<file path="config.mk">
export PLATFORM = asap7
export DESIGN_NAME = dob_reset_sequencer
export DESIGN_NICKNAME = d
export VERILOG_FILES = /design/src/rtl/dob_reset_sequencer.sv
export SDC_FILE = /design/constraint.sdc
export NUM_CORES = 1
export LEC_CHECK = 0
export BUFFER_PORTS_ARGS = -buffer_cell BUFx4_ASAP7_75t_R
export CORE_ASPECT_RATIO = 2
export CORE_MARGIN = 0.75
export CORE_UTILIZATION = 63
export CORNER = BC
export DETAILED_ROUTE_END_ITERATION = 7
export GPL_ROUTABILITY_DRIVEN = 0
export GPL_TIMING_DRIVEN = 1
export PLACE_DENSITY = 0.86
export SYNTH_ARGS = -nofsm -noshare
export SYNTH_HDL_FRONTEND = slang
export SYNTH_SLANG_ARGS = --single-unit
</file>
<file path="constraint.sdc">
# times in ps, capacitances in fF
create_clock -name clock -period 410 [get_ports clock]
set_input_delay 61.5 -clock clock [delete_from_list [all_inputs] [get_ports clock]]
set_output_delay 61.5 -clock clock [all_outputs]
set_load 3 [all_outputs]
</file>
<file path="src/rtl/dob_reset_sequencer.sv">
// dob_reset_sequencer
//   Staged reset sequencer for the data-output-block clock domain. Keeps all
//   channel resets asserted while the PLL is unlocked or the block is in reset,
//   waits a hold time after synchronised lock, then releases the channels one
//   at a time in ascending order (serialiser, encoder, FIFO readout). Also
//   handles software reset requests and counts PLL lock losses.
// Ports
//   clock       in   DOB clock, rising edge
//   reset       in   synchronous active-high block reset
//   locked      in   asynchronous PLL lock, 2-FF synchronised internally
//   sw_rst_req  in   single-cycle software reset request
//   rst_out     out  [NCH-1:0] active-high per-channel reset, registered
//   seq_done    out  high while all channels are released, registered
//   lock_loss   out  [CNT_W-1:0] saturating lock-loss count, registered
module dob_reset_sequencer #(
  parameter int unsigned NCH       = 3,
  parameter int unsigned HOLD_CYC  = 4,
  parameter int unsigned STAGE_GAP = 2,
  parameter int unsigned SW_CYC    = 8,
  parameter int unsigned CNT_W     = 8
) (
  input  logic             clock,
  input  logic             reset,
  input  logic             locked,
  input  logic             sw_rst_req,
  output logic [NCH-1:0]   rst_out,
  output logic             seq_done,
  output logic [CNT_W-1:0] lock_loss
);

  localparam int unsigned MAX_HS  = (HOLD_CYC > STAGE_GAP) ? HOLD_CYC : STAGE_GAP;
  localparam int unsigned MAX_CYC = (MAX_HS > SW_CYC) ? MAX_HS : SW_CYC;
  localparam int unsigned CW      = $clog2(MAX_CYC + 1);
  localparam int unsigned SW      = $clog2(NCH + 1);
  localparam bit          SINGLE  = (NCH == 1);

  typedef enum logic [2:0] {
    WAIT_LOCK = 3'd0,
    HOLD      = 3'd1,
    RELEASE   = 3'd2,
    RUN       = 3'd3,
    SW_RST    = 3'd4
  } state_t;

  state_t           state, state_nxt;
  logic [CW-1:0]    cnt, cnt_nxt;
  logic [SW-1:0]    stage, stage_nxt;
  logic [NCH-1:0]   rst_out_nxt;
  logic             seq_done_nxt;
  logic [CNT_W-1:0] lock_loss_nxt;
  logic [1:0]       sync;
  logic             locked_s;

  // Two-flop synchroniser for the asynchronous PLL lock
  always_ff @(posedge clock) begin
    if (reset) sync <= 2'b00;
    else       sync <= {sync[0], locked};
  end

  assign locked_s = sync[1];

  // State and output registers
  always_ff @(posedge clock) begin
    if (reset) begin
      state     <= WAIT_LOCK;
      cnt       <= '0;
      stage     <= '0;
      rst_out   <= '1;
      seq_done  <= 1'b0;
      lock_loss <= '0;
    end else begin
      state     <= state_nxt;
      cnt       <= cnt_nxt;
      stage     <= stage_nxt;
      rst_out   <= rst_out_nxt;
      seq_done  <= seq_done_nxt;
      lock_loss <= lock_loss_nxt;
    end
  end

  // Next-state and next-output logic. Channels are released by shifting a
  // zero in at bit 0, so the asserted set is always a contiguous top run.
  always_comb begin
    state_nxt     = state;
    cnt_nxt       = cnt;
    stage_nxt     = stage;
    rst_out_nxt   = rst_out;
    seq_done_nxt  = seq_done;
    lock_loss_nxt = lock_loss;

    if (state != WAIT_LOCK && !locked_s) begin
      // Lock loss outranks a simultaneous software request
      state_nxt    = WAIT_LOCK;
      cnt_nxt      = '0;
      stage_nxt    = '0;
      rst_out_nxt  = '1;
      seq_done_nxt = 1'b0;
      if (lock_loss != '1) lock_loss_nxt = lock_loss + CNT_W'(1);
    end else begin
      unique case (state)
        WAIT_LOCK: begin
          rst_out_nxt  = '1;
          seq_done_nxt = 1'b0;
          if (locked_s) begin
            state_nxt = HOLD;
            cnt_nxt   = '0;
          end
        end

        HOLD, RELEASE, RUN: begin
          if (sw_rst_req) begin
            state_nxt    = SW_RST;
            cnt_nxt      = '0;
            stage_nxt    = '0;
            rst_out_nxt  = '1;
            seq_done_nxt = 1'b0;
          end else if (state == HOLD) begin
            if (cnt == CW'(HOLD_CYC - 1)) begin
              rst_out_nxt = rst_out << 1;
              cnt_nxt     = '0;
              stage_nxt   = SW'(1);
              if (SINGLE) begin
                state_nxt    = RUN;
                seq_done_nxt = 1'b1;
              end else begin
                state_nxt = RELEASE;
              end
            end else begin
              cnt_nxt = cnt + CW'(1);
            end
          end else if (state == RELEASE) begin
            if (cnt == CW'(STAGE_GAP - 1)) begin
              rst_out_nxt = rst_out << 1;
              cnt_nxt     = '0;
              if (stage == SW'(NCH - 1)) begin
                state_nxt    = RUN;
                seq_done_nxt = 1'b1;
              end else begin
                stage_nxt = stage + SW'(1);
              end
            end else begin
              cnt_nxt = cnt + CW'(1);
            end
          end
        end

        SW_RST: begin
          rst_out_nxt  = '1;
          seq_done_nxt = 1'b0;
          if (sw_rst_req) begin
            cnt_nxt = '0;
          end else if (cnt == CW'(SW_CYC - 1)) begin
            state_nxt = HOLD;
            cnt_nxt   = '0;
          end else begin
            cnt_nxt = cnt + CW'(1);
          end
        end

        default: begin
          state_nxt   = WAIT_LOCK;
          cnt_nxt     = '0;
          stage_nxt   = '0;
          rst_out_nxt = '1;
        end
      endcase
    end
  end

endmodule
</file>
<file path="asap7_excerpts/config.mk">
# Excerpt of asap7/config.mk
# The design's config.mk overrides what is set with ?=.
export DONT_USE_CELLS          = *x1p*_ASAP7* *xp*_ASAP7*
export DONT_USE_CELLS          += SDF* ICG*
export IO_PLACER_H             ?= M4
export IO_PLACER_V             ?= M5
export MIN_ROUTING_LAYER       ?= M2
export MIN_CLK_ROUTING_LAYER   ?= M4
export MAX_ROUTING_LAYER       ?= M7
</file>
<file path="asap7_excerpts/tech.lef">
# Excerpt of asap7/lef/asap7_tech_1x_201209.lef
LAYER M2
  TYPE ROUTING ;
  DIRECTION HORIZONTAL ;
  WIDTH 0.018 ;
  PITCH 0.045 0.036 ;
END M2
LAYER M3
  TYPE ROUTING ;
  DIRECTION VERTICAL ;
  PITCH 0.036 ;
  WIDTH 0.018 ;
END M3
LAYER M4
  TYPE ROUTING ;
  DIRECTION HORIZONTAL ;
  PITCH 0.048 ;
  WIDTH 0.024 ;
END M4
LAYER M5
  TYPE ROUTING ;
  DIRECTION VERTICAL ;
  PITCH 0.048 ;
  WIDTH 0.024 ;
END M5
LAYER M6
  TYPE ROUTING ;
  DIRECTION HORIZONTAL ;
  PITCH 0.064 ;
  WIDTH 0.032 ;
END M6
LAYER M7
  TYPE ROUTING ;
  DIRECTION VERTICAL ;
  PITCH 0.064 ;
  WIDTH 0.032 ;
  TYPE ROUTING ;
  DIRECTION VERTICAL ;
END M7
# Excerpt of asap7/lef/asap7sc7p5t_28_R_1x_220121a.lef
SITE asap7sc7p5t
  CLASS CORE ;
  SIZE 0.054 BY 0.270 ;
END asap7sc7p5t
</file>
<file path="asap7_excerpts/setRC.tcl">
# Excerpt of asap7/setRC.tcl
# Resistance in kohm and capacitance in fF, per um of wire. Final timing uses extracted values instead.
set_layer_rc -layer M2 -resistance 4.62311E-02 -capacitance 1.84542E-01
set_layer_rc -layer M3 -resistance 3.63251E-02 -capacitance 1.53955E-01
set_layer_rc -layer M4 -resistance 2.03083E-02 -capacitance 1.89434E-01
set_layer_rc -layer M5 -resistance 1.93005E-02 -capacitance 1.71593E-01
set_layer_rc -layer M6 -resistance 1.18619E-02 -capacitance 1.76146E-01
set_layer_rc -layer M7 -resistance 1.25311E-02 -capacitance 1.47030E-01
set_wire_rc -signal -resistance 3.23151E-02 -capacitance 1.73323E-01
set_wire_rc -clock -resistance 5.13971E-02 -capacitance 1.44549E-01
</file>
<file path="asap7_excerpts/cells.lib">
/* An excerpt, not the whole library; the values are those that the flow read. Cells: for some kinds
   of gate, the type with the most instances after synthesis (run 1). It also covers part of the
   worst setup path after synthesis (run 1). Delay tables are given for some arcs of that path, cut
   to the rows and columns near its slews and loads. Of an arc's conditions, only those that set its
   delay on the path are kept. Units and nominal conditions, the same in each file, are given once.
   Other cells, attributes and tables are omitted. */
/* asap7/lib/NLDM/asap7sc7p5t_AO_RVT_FF_nldm_211120.lib.gz */
library (asap7sc7p5t_AO_RVT_FF_nldm_211120) {
  delay_model : table_lookup;
  capacitive_load_unit (1,ff);
  leakage_power_unit : "1pW";
  time_unit : "1ps";
  voltage_unit : "1V";
  input_threshold_pct_fall : 50;
  input_threshold_pct_rise : 50;
  nom_temperature : 0;
  nom_voltage : 0.77;
  output_threshold_pct_fall : 50;
  output_threshold_pct_rise : 50;
  slew_lower_threshold_pct_fall : 10;
  slew_lower_threshold_pct_rise : 10;
  slew_upper_threshold_pct_fall : 90;
  slew_upper_threshold_pct_rise : 90;
  operating_conditions (PVT_0P77V_0C) {
    process : 1;
    temperature : 0;
    voltage : 0.77;
  }
  lu_table_template (delay_template_7x7_x1) {
    variable_1 : input_net_transition;
    variable_2 : total_output_net_capacitance;
  }
  cell (AO221x1_ASAP7_75t_R) {
    area : 0.1458;
    pin (Y) {
      direction : output;
      function : "(A1 * A2) + (B1 * B2) + (C)";
      max_capacitance : 46.08;
      timing () {
        related_pin : "C";
        timing_sense : positive_unate;
        timing_type : combinational;
        when : "(A1 * !A2 * B1 * !B2)";
        cell_fall (delay_template_7x7_x1) {
          index_1 ("5, 10, 20, 40");
          index_2 ("1.44, 2.88, 5.76");
          values ( \
            "23.5442, 27.8095, 35.2134", \
            "24.6781, 28.9409, 36.3468", \
            "26.9338, 31.2034, 38.6154", \
            "30.8302, 35.1951, 42.6487" \
          );
        }
      }
    }
    pin (A1) {
      direction : input;
      capacitance : 0.524398;
      rise_capacitance : 0.51688;
      fall_capacitance : 0.524398;
    }
    pin (A2) {
      direction : input;
      capacitance : 0.490212;
      rise_capacitance : 0.487368;
      fall_capacitance : 0.490212;
    }
    pin (B1) {
      direction : input;
      capacitance : 0.570435;
      rise_capacitance : 0.570421;
      fall_capacitance : 0.570435;
    }
    pin (B2) {
      direction : input;
      capacitance : 0.537586;
      rise_capacitance : 0.537586;
      fall_capacitance : 0.532511;
    }
    pin (C) {
      direction : input;
      capacitance : 0.534412;
      rise_capacitance : 0.526688;
      fall_capacitance : 0.534412;
    }
  }
}
/* asap7/lib/NLDM/asap7sc7p5t_INVBUF_RVT_FF_nldm_220122.lib.gz */
library (asap7sc7p5t_INVBUF_RVT_FF_nldm_211120) {
  lu_table_template (delay_template_7x7_x1) {
    variable_1 : input_net_transition;
    variable_2 : total_output_net_capacitance;
  }
  cell (BUFx3_ASAP7_75t_R) {
    area : 0.08748;
    pin (Y) {
      direction : output;
      function : "A";
      max_capacitance : 92.16;
      timing () {
        related_pin : "A";
        timing_sense : positive_unate;
        timing_type : combinational;
        cell_rise (delay_template_7x7_x1) {
          index_1 ("5, 10");
          index_2 ("5.76, 11.52");
          values ( \
            "16.1685, 21.4832", \
            "17.6644, 22.9715" \
          );
        }
      }
    }
    pin (A) {
      direction : input;
      capacitance : 0.693513;
      rise_capacitance : 0.693366;
      fall_capacitance : 0.693513;
    }
  }
  cell (INVx1_ASAP7_75t_R) {
    area : 0.04374;
    leakage_power () {
      value : 32.6162;
    }
    pin (Y) {
      direction : output;
      function : "!A";
      max_capacitance : 46.08;
    }
    pin (A) {
      direction : input;
      capacitance : 0.683716;
      rise_capacitance : 0.683678;
      fall_capacitance : 0.683716;
    }
  }
}
/* asap7/lib/NLDM/asap7sc7p5t_OA_RVT_FF_nldm_211120.lib.gz */
library (asap7sc7p5t_OA_RVT_FF_nldm_211120) {
  lu_table_template (delay_template_7x7_x1) {
    variable_1 : input_net_transition;
    variable_2 : total_output_net_capacitance;
  }
  cell (OA211x2_ASAP7_75t_R) {
    area : 0.11664;
    pin (Y) {
      direction : output;
      function : "(A1 * B * C) + (A2 * B * C)";
      max_capacitance : 92.16;
      timing () {
        related_pin : "B";
        timing_sense : positive_unate;
        timing_type : combinational;
        when : "(A1 * !A2 * C)";
        cell_rise (delay_template_7x7_x1) {
          index_1 ("5, 10, 20, 40");
          index_2 ("1.44, 2.88");
          values ( \
            "19.9853, 22.859", \
            "21.0047, 23.8775", \
            "23.1398, 26.0131", \
            "26.4805, 29.3783" \
          );
        }
      }
    }
    pin (A1) {
      direction : input;
      capacitance : 0.541166;
      rise_capacitance : 0.536639;
      fall_capacitance : 0.541166;
    }
    pin (A2) {
      direction : input;
      capacitance : 0.570419;
      rise_capacitance : 0.570067;
      fall_capacitance : 0.570419;
    }
    pin (B) {
      direction : input;
      capacitance : 0.437017;
      rise_capacitance : 0.437017;
      fall_capacitance : 0.430291;
    }
    pin (C) {
      direction : input;
      capacitance : 0.447261;
      rise_capacitance : 0.447261;
      fall_capacitance : 0.439142;
    }
  }
  cell (OA21x2_ASAP7_75t_R) {
    area : 0.10206;
    pin (Y) {
      direction : output;
      function : "(A1 * B) + (A2 * B)";
      max_capacitance : 92.16;
      timing () {
        related_pin : "A2";
        timing_sense : positive_unate;
        timing_type : combinational;
        cell_fall (delay_template_7x7_x1) {
          index_1 ("10, 20, 40");
          index_2 ("2.88, 5.76");
          values ( \
            "20.7219, 24.8418", \
            "23.7336, 27.8441", \
            "28.526, 32.736" \
          );
        }
      }
    }
    pin (A1) {
      direction : input;
      capacitance : 0.618357;
      rise_capacitance : 0.61012;
      fall_capacitance : 0.618357;
    }
    pin (A2) {
      direction : input;
      capacitance : 0.64849;
      rise_capacitance : 0.64849;
      fall_capacitance : 0.648421;
    }
    pin (B) {
      direction : input;
      capacitance : 0.636321;
      rise_capacitance : 0.636321;
      fall_capacitance : 0.629252;
    }
  }
  cell (OAI21x1_ASAP7_75t_R) {
    area : 0.11664;
    pin (Y) {
      direction : output;
      function : "(!A1 * !A2) + (!B)";
      max_capacitance : 46.08;
      timing () {
        related_pin : "A1";
        timing_sense : negative_unate;
        timing_type : combinational;
        cell_rise (delay_template_7x7_x1) {
          index_1 ("10, 20");
          index_2 ("0.72, 1.44");
          values ( \
            "9.12952, 11.0154", \
            "11.6419, 13.9745" \
          );
        }
      }
    }
    pin (A1) {
      direction : input;
      capacitance : 1.23921;
      rise_capacitance : 1.23921;
      fall_capacitance : 1.22492;
    }
    pin (A2) {
      direction : input;
      capacitance : 1.07892;
      rise_capacitance : 1.07761;
      fall_capacitance : 1.07892;
    }
    pin (B) {
      direction : input;
      capacitance : 1.37889;
      rise_capacitance : 1.37827;
      fall_capacitance : 1.37889;
    }
  }
}
/* asap7/lib/NLDM/asap7sc7p5t_SIMPLE_RVT_FF_nldm_211120.lib.gz */
library (asap7sc7p5t_SIMPLE_RVT_FF_nldm_250407) {
  lu_table_template (delay_template_7x7) {
    variable_1 : input_net_transition;
    variable_2 : total_output_net_capacitance;
  }
  cell (AND3x1_ASAP7_75t_R) {
    area : 0.08748;
    cell_leakage_power : 64.4823;
    leakage_power () {
      value : 64.4823;
    }
    pin (Y) {
      direction : output;
      function : "(A * B * C)";
      max_capacitance : 46.08;
    }
    pin (A) {
      direction : input;
      capacitance : 0.653322;
      rise_capacitance : 0.652422;
      fall_capacitance : 0.653322;
    }
    pin (B) {
      direction : input;
      capacitance : 0.612447;
      rise_capacitance : 0.612447;
      fall_capacitance : 0.601276;
    }
    pin (C) {
      direction : input;
      capacitance : 0.645417;
      rise_capacitance : 0.645417;
      fall_capacitance : 0.633478;
    }
  }
  cell (NOR3x1_ASAP7_75t_R) {
    area : 0.16038;
    pin (Y) {
      direction : output;
      function : "(!A * !B * !C)";
      max_capacitance : 46.08;
      timing () {
        related_pin : "C";
        timing_sense : negative_unate;
        timing_type : combinational;
        cell_fall (delay_template_7x7) {
          index_1 ("5, 10, 20, 40");
          index_2 ("1.44, 2.88");
          values ( \
            "11.3355, 14.909", \
            "12.8397, 16.4296", \
            "15.9371, 19.5794", \
            "20.7894, 25.2913" \
          );
        }
      }
    }
    pin (A) {
      direction : input;
      capacitance : 1.43523;
      rise_capacitance : 1.43523;
      fall_capacitance : 1.43052;
    }
    pin (B) {
      direction : input;
      capacitance : 1.39649;
      rise_capacitance : 1.34722;
      fall_capacitance : 1.39649;
    }
    pin (C) {
      direction : input;
      capacitance : 1.3572;
      rise_capacitance : 1.30257;
      fall_capacitance : 1.3572;
    }
  }
  cell (OR3x1_ASAP7_75t_R) {
    area : 0.08748;
    cell_leakage_power : 72.8067;
    leakage_power () {
      value : 72.8067;
    }
    pin (Y) {
      direction : output;
      function : "(A) + (B) + (C)";
      max_capacitance : 46.08;
    }
    pin (A) {
      direction : input;
      capacitance : 0.653695;
      rise_capacitance : 0.653695;
      fall_capacitance : 0.652467;
    }
    pin (B) {
      direction : input;
      capacitance : 0.613187;
      rise_capacitance : 0.60146;
      fall_capacitance : 0.613187;
    }
    pin (C) {
      direction : input;
      capacitance : 0.646268;
      rise_capacitance : 0.633163;
      fall_capacitance : 0.646268;
    }
  }
}
/* asap7/lib/NLDM/asap7sc7p5t_SEQ_RVT_FF_nldm_220123.lib */
library (asap7sc7p5t_SEQ_RVT_FF_nldm_220123) {
  cell (DFFHQNx1_ASAP7_75t_R) {
    area : 0.2916;
    leakage_power () {
      value : 150.698;
    }
    pin (QN) {
      direction : output;
      function : "IQN";
      max_capacitance : 46.08;
    }
    pin (CLK) {
      direction : input;
      capacitance : 0.52201;
      rise_capacitance : 0.517449;
      fall_capacitance : 0.52201;
    }
    pin (D) {
      direction : input;
      capacitance : 0.62135;
      rise_capacitance : 0.62135;
      fall_capacitance : 0.619256;
    }
    ff (IQN,IQNN) {
      clocked_on : "CLK";
      next_state : "!D";
    }
  }
}
</file>
# Use of the excerpt's cells after synthesis (run 1)

Cells by type:

| cell type        | number | total area (um2) |
|---|---|---|
| DFFHQNx1         | 23     | 6.707 |
| INVx1            | 22     | 0.962 |
| OR3x1            | 12     | 1.050 |
| AND3x1           | 11     | 0.962 |
| OA21x2           | 8      | 0.816 |
| OA211x2          | 5      | 0.583 |
| OAI21x1          | 5      | 0.583 |
| AO221x1          | 2      | 0.292 |
| NOR3x1           | 1      | 0.160 |
| BUFx3            | 1      | 0.087 |
| other types (25) | 73     | 8.136 |
| all cells        | 163    | 20.339 |

# Worst setup path after synthesis (run 1), arc by arc

OpenSTA, ideal clock, no wires.

Kind: in2reg
Input arrival: 61.5 ps

Arcs:

| cell type | pins  | transitions | slew at the input (ps) | fanout | load (fF) | cell delay (ps) |
|---|---|---|---|---|---|---|
| BUFx3     | A->Y  | rise->rise  | 0.0                    | 8      | 6.10      | 15.0 |
| NOR3x1    | C->Y  | rise->fall  | 15.3                   | 2      | 1.73      | 15.2 |
| OA21x2    | A2->Y | fall->fall  | 18.3                   | 7      | 4.16      | 25.0 |
| AO221x1   | C->Y  | fall->fall  | 14.8                   | 3      | 2.87      | 30.0 |
| OAI21x1   | A1->Y | fall->rise  | 19.1                   | 1      | 0.44      | 10.5 |
| OA211x2   | B->Y  | rise->rise  | 12.1                   | 1      | 0.62      | 19.8 |

Arrival time: 177.1 ps
Data required time: 394.8 ps
Slack: 217.7 ps

==> results of run 1 <==
cell families after synthesis:
logic type / count (synthesis)
buf+inv: 33
xor+xnor: 4
flops: 23
compound gates: 41
simple gates: 62
cell usage after synthesis:
| library cell | n |
|---|---|
| BUFx6f | 4 |
| OA211x2 | 5 |
| AOI211x1 | 1 |
| AND5x1 | 1 |
| AND4x1 | 1 |
| OA21x2 | 8 |
| AO21x1 | 11 |
| INVx2 | 3 |
| BUFx2 | 2 |
| BUFx12f | 1 |
| INVx1 | 22 |
| XNOR2x2 | 4 |
| OA221x2 | 1 |
| AND3x1 | 11 |
| AO211x2 | 1 |
| DFFHQNx1 | 23 |
| OR3x2 | 1 |
| AND2x2 | 9 |
| OR2x2 | 3 |
| NOR2x1 | 5 |
| AOI21x1 | 5 |
| NAND3x1 | 1 |
| AO221x1 | 2 |
| AO22x1 | 1 |
| AND4x2 | 1 |
| OR3x1 | 12 |
| OR4x1 | 2 |
| NOR2x2 | 1 |
| NOR3x1 | 1 |
| OR5x1 | 4 |
| NAND2x1 | 8 |
| AND5x2 | 1 |
| AO32x1 | 1 |
| BUFx3 | 1 |
| OAI21x1 | 5 |
worst reg2reg max path: cells and delay by family (launching register included):
| family | cells | stage delay [ps] |
|---|---|---|
| AO/OA/AOI/OAI | 2 | 51 |
| flip-flops | 1 | 70 |
| AND/OR/NAND/NOR | 3 | 93 |
power by group:
| group | internal (uW) | switching [uW] |
|---|---|---|
| sequential | 92.8 | 11.9 |
| combinational | 40.3 | 48.3 |
| clock | 13.1 | 26.6 |
| total | 146 | 86.8 |
state kept, by name, summed over array words and instances (netlist names):
name,count
rst_out,3
seq_done,1
sync,2
lock_loss,8
state,3
stage,2
cnt,4
metrics by stage:
| stage | area [um2] | hold WS (ps) | instances | util [%] |
|---|---|---|---|---|
| 6_report | 22.8 | 34.7 | 232 | 72.8 |
| 3_3_place_gp | 22.5 | 33.0 | 228 | 71.9 |
| 4_1_cts | 22.8 | 34.9 | 232 | 72.8 |
| 3_5_place_dp | 22.5 | 33.7 | 228 | 71.9 |
| 5_1_grt | 22.8 | 36.2 | 232 | 72.8 |
| 2_1_floorplan | 20.3 | 32.8 | 163 | - |
cell type report:
type | count | area [um2]
well taps | 58 | 1.69
flip-flops and latches | 23 | 6.71
fillers | 174 | 8.51
repair buffers | 15 | 1.53
multi-input cells | 107 | 11.4
inverters | 25 | 1.14
clock buffers | 4 | 0.292
per-layer routing:
layer	vias up	wire (um)	track usage, %
M5	0	7	2.16
M4	12	17	1.99
M3	60	244	26.0
M2	820	108	16.4
M1	586	-	-
M6	0	0	0
M7	-	0	0
worst max-delay path by stage:
stage,start,endpoint,slack [ps]
4_1_cts,state[0]$_SDFFE_PP0P_,cnt[3]$_SDFFE_PP0P_,202
3_3_place_gp,state[0]$_SDFFE_PP0P_,cnt[3]$_SDFFE_PP0P_,203
5_1_grt,state[0]$_SDFFE_PP0P_,cnt[3]$_SDFFE_PP0P_,191
6_report,state[0]$_SDFFE_PP0P_,cnt[3]$_SDFFE_PP0P_,197
3_5_place_dp,state[0]$_SDFFE_PP0P_,cnt[3]$_SDFFE_PP0P_,199
2_1_floorplan,sw_rst_req,state[1]$_SDFFE_PP0P_,218
==> flow_summary.json, run 1 <==
{
  "vias": 1478,
  "cp_slowest_cell": "DFFHQNx1",
  "synth_area_per_cell_um2": 0.125,
  "port_buffers": 15,
  "dp_slack_ps": 199,
  "fp.coreArea_um2": 31.3,
  "synth_seq_cells": 23,
  "synth-xor-area-share_pct": 3.15,
  "power_leakage_uw": 0.0143,
  "die_area_um2": 52.6,
  "min_to": "sync[1]$_SDFF_PP0_",
  "cts_tree": "done",
  "synth_nets": 167,
  "slowest_delay_ps": 70,
  "initial_utilization_pct": 65.0,
  "root_buffer": "BUFx2",
  "num_antenna_cells": 0,
  "r2r-start": "state[0]$_SDFFE_PP0P_",
  "setup_violations": 0,
  "rsz0062_at_grt": "no",
  "synthDominantCellAreaShare_pct": 33.0,
  "r2r_end": "cnt[3]$_SDFFE_PP0P_",
  "cp.buffers_inverters": 0,
  "layout_common_cells": "DFFHQNx1, INVx1, BUFx4",
  "synth_compound_area_share_pct": 23.2,
  "synth_top_area_cell": "DFFHQNx1",
  "synthAdderAreaFrac_pct": 0,
  "grt_pass1_wl_um": 647,
  "numCtsBuffers": 3,
  "cts.htree.levels": 1,
  "crit_chain": "NAND2x1, OA21x2, NOR2x1, AND2x2, AO32x1",
  "netlist_instances": 163,
  "drt_first_pass_iters": 4,
  "drv_slew": 0,
  "clk_path_buf_depth": 2,
  "post_cts.repair.setup_buffers": 0,
  "fin_nets": 179,
  "synth_comb_area_leader": "simple AND/OR/NAND/NOR gates",
  "fp.dieH_um": 9.53,
  "setup_tns_ps": 0,
  "cts.sinks": 23,
  "vdd_drop_max_v": 0.00289,
  "whs_path_depth": 1,
  "cts_hold_buf": 0,
  "synth_cell_type_count": 35,
  "final_common_cell": "DFFHQNx1",
  "ant_nets": 0,
  "min_path_type": "reg2reg",
  "rrSetupSlack_ps": 197,
  "status": "completed",
  "synthSimpleGateAreaFrac_pct": 29.8,
  "hp-start": "sync[0]$_SDFF_PP0_",
  "boundaryPins": 16,
  "critPathArrivalTime_ps": 250,
  "critPathKind": "reg2reg",
  "end_kind": "flip-flop",
  "max_freq_mhz": 4690,
  "drtIter0Drc": 12,
  "critPathLaunchType": "flip-flop",
  "p_per_area_mw_per_mm2": 10200,
  "grt_pass1_vias": 1485,
  "syn_to_final_growth_pct": 12.0,
  "total_power_uw": 233,
  "via_per_inst": 6.37,
  "drt-total-wl_um": 379,
  "fin_crit_sh_pct": 52.0,
  "fin_crit_ps": 213,
  "cp.depth": 5,
  "cp_max_fo": 12,
  "cp.required_ps": 447,
  "timing.slew.headroom_pct": 75.8,
  "route.detailed.drc": 0,
  "tightest_slew_ps": 77.4,
  "cap_violations": 0,
  "ff2ff_path_depth": 5,
  "ys_seq_area_share_pct": 33.0,
  "grt_overflow": 0,
  "grt_start_max_net_pins": 13,
  "wl_per_cell_um": 1.63,
  "drive_above_1_share_pct": 32.8,
  "fin_skew_ps": 3.50,
  "clk_pin_slew_worst_paths_ps": 30,
  "synthTopCellsByArea": "DFFHQNx1, OR3x1, AND3x1",
  "syn_area_um2": 20.3,
  "cts_resized": 0,
  "critPathTopFamily": "simple AND/OR/NAND/NOR gates",
  "row_count": 29,
  "hold_viol": 0,
  "ys_warn_count": 1,
  "die_w_um": 5.52,
  "clk_latency_ps": 36,
  "grt_usage_pct": 9.92,
  "place_hpwl_um": 312,
  "setup_ws_ps": 197
}
Note: power is estimated with default switching activity, not from simulation.
==> run 2: changes to the inputs <==
Settings changed: ABC_AREA set to 1, CORE_UTILIZATION 63 to 59, PLACE_DENSITY 0.86 to 0.81.
Clock period 410 ps to 199 ps, I/O delays scaled along.
==> run 2 against run 1 <==
Net effect: flip-flop and latch count stayed put; combinational power grew to 6.0 times the previous value; register-to-register slack worse by 190 ps; clock-buffer cell count stayed put; critical path type unchanged; largest power group is now combinational logic; highest routed layer unchanged.
==> flow_summary.json, run 2 <==
{
  "status": "completed",
  "drv_slew": 0,
  "row_count": 32,
  "synth_nets": 189,
  "vdd_drop_max_v": 0.0101,
  "fin_skew_ps": 2.98,
  "critPathLaunchType": "flip-flop",
  "dp_slack_ps": 9.70,
  "path_common_cell": "NAND2x2",
  "clk_pin_slew_worst_paths_ps": 30,
  "final_util_pct": 70.9,
  "timing.slew.headroom_pct": 81.4,
  "synthDominantCellAreaShare_pct": 29.6,
  "ys.flop_type": "DFFHQNx1",
  "wl_per_cell_um": 1.47,
  "cts.sinks": 23,
  "via_per_inst": 5.56,
  "port_buffers": 15,
  "route.detailed.drc": 0,
  "grt_start_max_net_pins": 13,
  "synth-xor-area-share_pct": 2.83,
  "synthAdderAreaFrac_pct": 0,
  "vias": 1530,
  "drtIter0Drc": 21,
  "grt_overflow": 0,
  "fill_cells": 204,
  "clk_latency_ps": 36,
  "async_flop_share_pct": 0,
  "synth_compound_area_share_pct": 24.5,
  "synthSimpleGateAreaFrac_pct": 32.8,
  "synth_seq_cells": 23,
  "critPathKind": "reg2reg",
  "synthTopCellsByArea": "DFFHQNx1, NOR2x1, OAI21x1",
  "initial_utilization_pct": 59.9,
  "synth_comb_area_leader": "simple AND/OR/NAND/NOR gates",
  "clk_path_buf_depth": 2,
  "boundaryPins": 16,
  "largest_registers": "lock_loss x8, cnt x4",
  "netlist_instances": 185,
  "fin_nets": 216,
  "grt_pass1_vias": 1633,
  "numCtsBuffers": 3,
  "drive_above_1_share_pct": 31.3,
  "cp.required_ps": 225,
  "cts_resized": 0,
  "cts_hold_buf": 0,
  "critPathArrivalTime_ps": 215,
  "grt_pass1_wl_um": 670,
  "rsz0062_at_grt": "no",
  "setup_tns_ps": 0,
  "largest_register_ffs": 8,
  "p_per_area_mw_per_mm2": 31700,
  "synth_top_area_cell": "DFFHQNx1",
  "ys_warn_count": 1,
  "syn_to_final_growth_pct": 18.3,
  "fp.dieH_um": 10.3,
  "cp_slowest_cell": "DFFHQNx1",
  "cts_tree": "done",
  "dpl_cell_area_um2": 26.3,
  "max_freq_mhz": 5290,
  "tightest_slew_ps": 59.6,
  "root_buffer": "BUFx2",
  "syn_area_um2": 22.6,
  "yosysMostFrequentCell": "INVx1",
  "ant_nets": 0,
  "place_hpwl_um": 347,
  "setup_violations": 0,
  "cap_violations": 0,
  "synth_cell_type_count": 28,
  "ys_seq_area_share_pct": 29.6,
  "grt_usage_pct": 8.70,
  "num_antenna_cells": 0,
  "final_common_cell": "INVx1",
  "end_kind": "flip-flop",
  "crit_chain": "NAND3x2, NAND2x2, NAND2x2, NOR2x2, INVx2, AOI21x1, OAI21x1",
  "layout_common_cells": "INVx1, NOR2x1, DFFHQNx1",
  "cp_max_fo": 8,
  "setup_ws_ps": 9.87,
  "die_w_um": 5.88,
  "fin_crit_sh_pct": 95.0,
  "place_inst": 269,
  "min_path_type": "in2reg",
  "hold_viol": 0,
  "post_cts.repair.setup_buffers": 0,
  "regMostFlops": "lock_loss",
  "layout.cells.non_filler": 275,
  "synth_area_per_cell_um2": 0.122,
  "synth_commonest_cells": "INVx1, DFFHQNx1, NOR2x1",
  "fin_crit_ps": 189,
  "die_area_um2": 60.3,
  "power_leakage_uw": 0.0166,
  "critPathTopFamily": "simple AND/OR/NAND/NOR gates",
  "drt-total-wl_um": 404,
  "drt_first_pass_iters": 2,
  "fin_area_um2": 26.8,
  "cts.htree.levels": 1,
  "slowest_delay_ps": 63,
  "cp.buffers_inverters": 1,
  "fp.coreArea_um2": 37.8
}
==> run 2: cells by family after synthesis <==
family / after synthesis
AOI/OAI and AO/OA: 48
xor gates and xnor gates: 4
buffers and inverters: 41
DFF: 23
and+or+nand+nor: 69
==> run 2: worst paths after layout <==
kind / from / endpoint / slack, ps / cells past startpoint
max: state[2]$_SDFFE_PP0P_ / rst_out[1]$_SDFFE_PP1P_ / 10 / 7
min: locked / sync[0]$_SDFF_PP0_ / 8 / 2
max reg2reg: state[2]$_SDFFE_PP0P_ / rst_out[1]$_SDFFE_PP1P_ / 10 / 7
min reg2reg: sync[0]$_SDFF_PP0_ / sync[1]$_SDFF_PP0_ / 36 / 1
==> run 2: layout make-up <==
| type | instances | area (um2) | area share, % |
|---|---|---|---|
| Timing Repair Buffer | 26 | 2.49 | 9.31 |
| Clock buffer | 4 | 0.292 | 1.09 |
| Multi-Input combinational cell | 121 | 13.6 | 50.8 |
| Tap cell | 64 | 1.87 | 6.97 |
| Sequential cell | 23 | 6.71 | 25.0 |
| Inverter | 37 | 1.81 | 6.75 |
==> run 2: through the flow <==
step                      total power (uW)  hold WS, ps
final                                  850         8.18
after global routing                   877         6.89
after CTS                              839         8.30
after detailed placement               764         34.1
after global placement                 751         33.6
after floorplan                        682         32.0
==> run 2: power by group <==
group          leakage, uW  internal (uW)  switching, uW
Sequential         0.00365            210           21.9
Combinational       0.0128            201            334
Clock             0.000174           27.1           55.7
Total               0.0166            438            412
==> run 2: layer usage <==
metal  vias up  share of wire, %  wire length, um  global-route usage, %
M7           -                 0                0                      0
M6           0                 0                0                      0
M5           0               1.7                7                   2.11
M4          13               4.2               17                   1.85
M3          44                65              261                   23.4
M2         841                29              117                   13.3
M1         632                 -                -                      -
==> run 3: changes to the inputs <==
Settings changed: CTS_CLUSTER_DIAMETER set to 5, GPL_TIMING_DRIVEN 1 to 0, PLACE_DENSITY 0.81 to 0.83.
==> run 3 against run 2 <==
Net effect: global-route usage fell by 0.48 points; critical path depth rose by 2; utilization shrank 1.0 points; clock-buffer cell count unchanged; combinational power shrank 8.4%; final cell count down 2.9%; register-to-register slack improved by 3 ps; sequential power about the same; die area unchanged; critical endpoint is now stage[1]$_SDFFE_PP0P_; largest cell class unchanged; highest routed layer unchanged.
==> flow_summary.json, run 3 (synthesis gave the netlist of run 2 again) <==
{
  "status": "completed",
  "min_path_type": "in2reg",
  "fp.coreArea_um2": 37.8,
  "cap_violations": 0,
  "via_per_inst": 5.40,
  "die_area_um2": 60.3,
  "drt_first_pass_iters": 4,
  "final_common_cell": "INVx1",
  "post_cts.repair.setup_buffers": 0,
  "clk_latency_ps": 36,
  "largest_registers": "lock_loss x8, cnt x4",
  "largest_register_ffs": 8,
  "cts_hold_buf": 0,
  "initial_utilization_pct": 59.9,
  "fin_crit_ps": 187,
  "setup_tns_ps": 0,
  "power_leakage_uw": 0.0164,
  "seq_area_um2": 6.71,
  "ant_nets": 0,
  "clk_pin_slew_worst_paths_ps": 31,
  "rsz0062_at_grt": "no",
  "cts.sinks": 23,
  "fp.dieH_um": 10.3,
  "cts.htree.levels": 1,
  "drv_slew": 0,
  "fin_skew_ps": 3.38,
  "critPathArrivalTime_ps": 212,
  "layout_common_cells": "INVx1, NOR2x1, DFFHQNx1",
  "vdd_drop_max_v": 0.00793,
  "drt-total-wl_um": 354,
  "grt_usage_pct": 8.21,
  "row_count": 32,
  "whs_path_depth": 2,
  "cp.required_ps": 224,
  "fin_crit_sh_pct": 93.8,
  "wl_per_cell_um": 1.33,
  "fill_cells": 207,
  "fin_area_um2": 26.4,
  "root_buffer": "BUFx2",
  "numCtsBuffers": 3,
  "dpl_cell_area_um2": 25.9,
  "regMostFlops": "lock_loss",
  "rrSetupSlack_ps": 12,
  "multi_input_area_um2": 13.6,
  "drtIter0Drc": 8,
  "tightest_slew_ps": 56.5,
  "p_per_area_mw_per_mm2": 31500,
  "vias": 1442,
  "setup_violations": 0,
  "min_to": "sync[0]$_SDFF_PP0_",
  "drive_above_1_share_pct": 28.6,
  "route.detailed.drc": 0,
  "cts_resized": 0,
  "cp_max_fo": 5,
  "r2r_end": "stage[1]$_SDFFE_PP0P_",
  "ff2ff_path_depth": 9,
  "clk_path_buf_depth": 2,
  "place_hpwl_um": 312,
  "num_antenna_cells": 0,
  "whs_ps": 7.54,
  "hp-start": "locked",
  "syn_to_final_growth_pct": 16.5,
  "grt_pass1_vias": 1550,
  "fin_nets": 208,
  "grt_start_max_net_pins": 14,
  "critPathKind": "reg2reg",
  "port_buffers": 14,
  "boundaryPins": 16,
  "hold_viol": 0,
  "timing.slew.headroom_pct": 82.3,
  "end_kind": "flip-flop",
  "r2r-start": "cnt[0]$_SDFFE_PP0P_",
  "grt_overflow": 0,
  "critPathLaunchType": "flip-flop",
  "grt_pass1_wl_um": 660,
  "cts_tree": "done",
  "max_freq_mhz": 5360,
  "die_w_um": 5.88
}
==> run 3: layout make-up <==
cell class                 count  area share, %
clock buffer                   4           1.71
timing repair buffer          14           5.41
sequential                    23           25.4
inverter                      37           6.85
buffer                         4           1.93
multi-input combinational    121           51.6
tap                           64           7.07
==> run 3: worst max path at each step <==
| stage | slack [ps] | cells after the start | endpoint | startpoint |
|---|---|---|---|---|
| finish | 12 | 9 | stage[1]$_SDFFE_PP0P_ | cnt[0]$_SDFFE_PP0P_ |
| global route | 3 | 9 | stage[1]$_SDFFE_PP0P_ | cnt[0]$_SDFFE_PP0P_ |
| CTS | 14 | 9 | stage[1]$_SDFFE_PP0P_ | cnt[0]$_SDFFE_PP0P_ |
| detailed placement | 12 | 9 | rst_out[1]$_SDFFE_PP1P_ | cnt[0]$_SDFFE_PP0P_ |
| global placement | 16 | 9 | rst_out[1]$_SDFFE_PP1P_ | cnt[0]$_SDFFE_PP0P_ |
| floorplan | 26 | 6 | lock_loss[0]$_SDFFE_PP0P_ | lock_loss[0]$_SDFFE_PP0P_ |
==> run 3: layer usage <==
| layer | up-vias | global-route usage [%] | wire length, um |
|---|---|---|---|
| M6 | 0 | 0 | 0 |
| M4 | 14 | 1.99 | 13 |
| M3 | 38 | 20.3 | 226 |
| M5 | 0 | 2.11 | 9 |
| M1 | 616 | - | - |
| M7 | - | 0 | 0 |
| M2 | 774 | 14.5 | 105 |
==> run 3: power breakdown <==
part           total [uW]  internal (uW)  switching (uW)
clock network         111           54.8            55.9
logic                 490            173             317
registers             230            210            19.8
==> run 3: critical path: stages (launching register included) <==
cell      delay [ps]
DFFHQNx1          53
INVx1             18
NAND2x1           10
NOR2x1            18
INVx1             10
NAND2x1           15
AOI21x1           18
INVx2             13
NAND3x1            9
AOI21x1            9
==> run 3: per-stage QoR <==
step	setup slack [ps]	util [%]	cells	total power, uW
finish	12.4	69.8	267	830
global route	3.47	69.8	267	864
CTS	13.6	69.8	267	835
floorplan	25.8	-	185	682
global placement	15.9	68.6	263	722
detailed placement	12.5	68.6	263	730
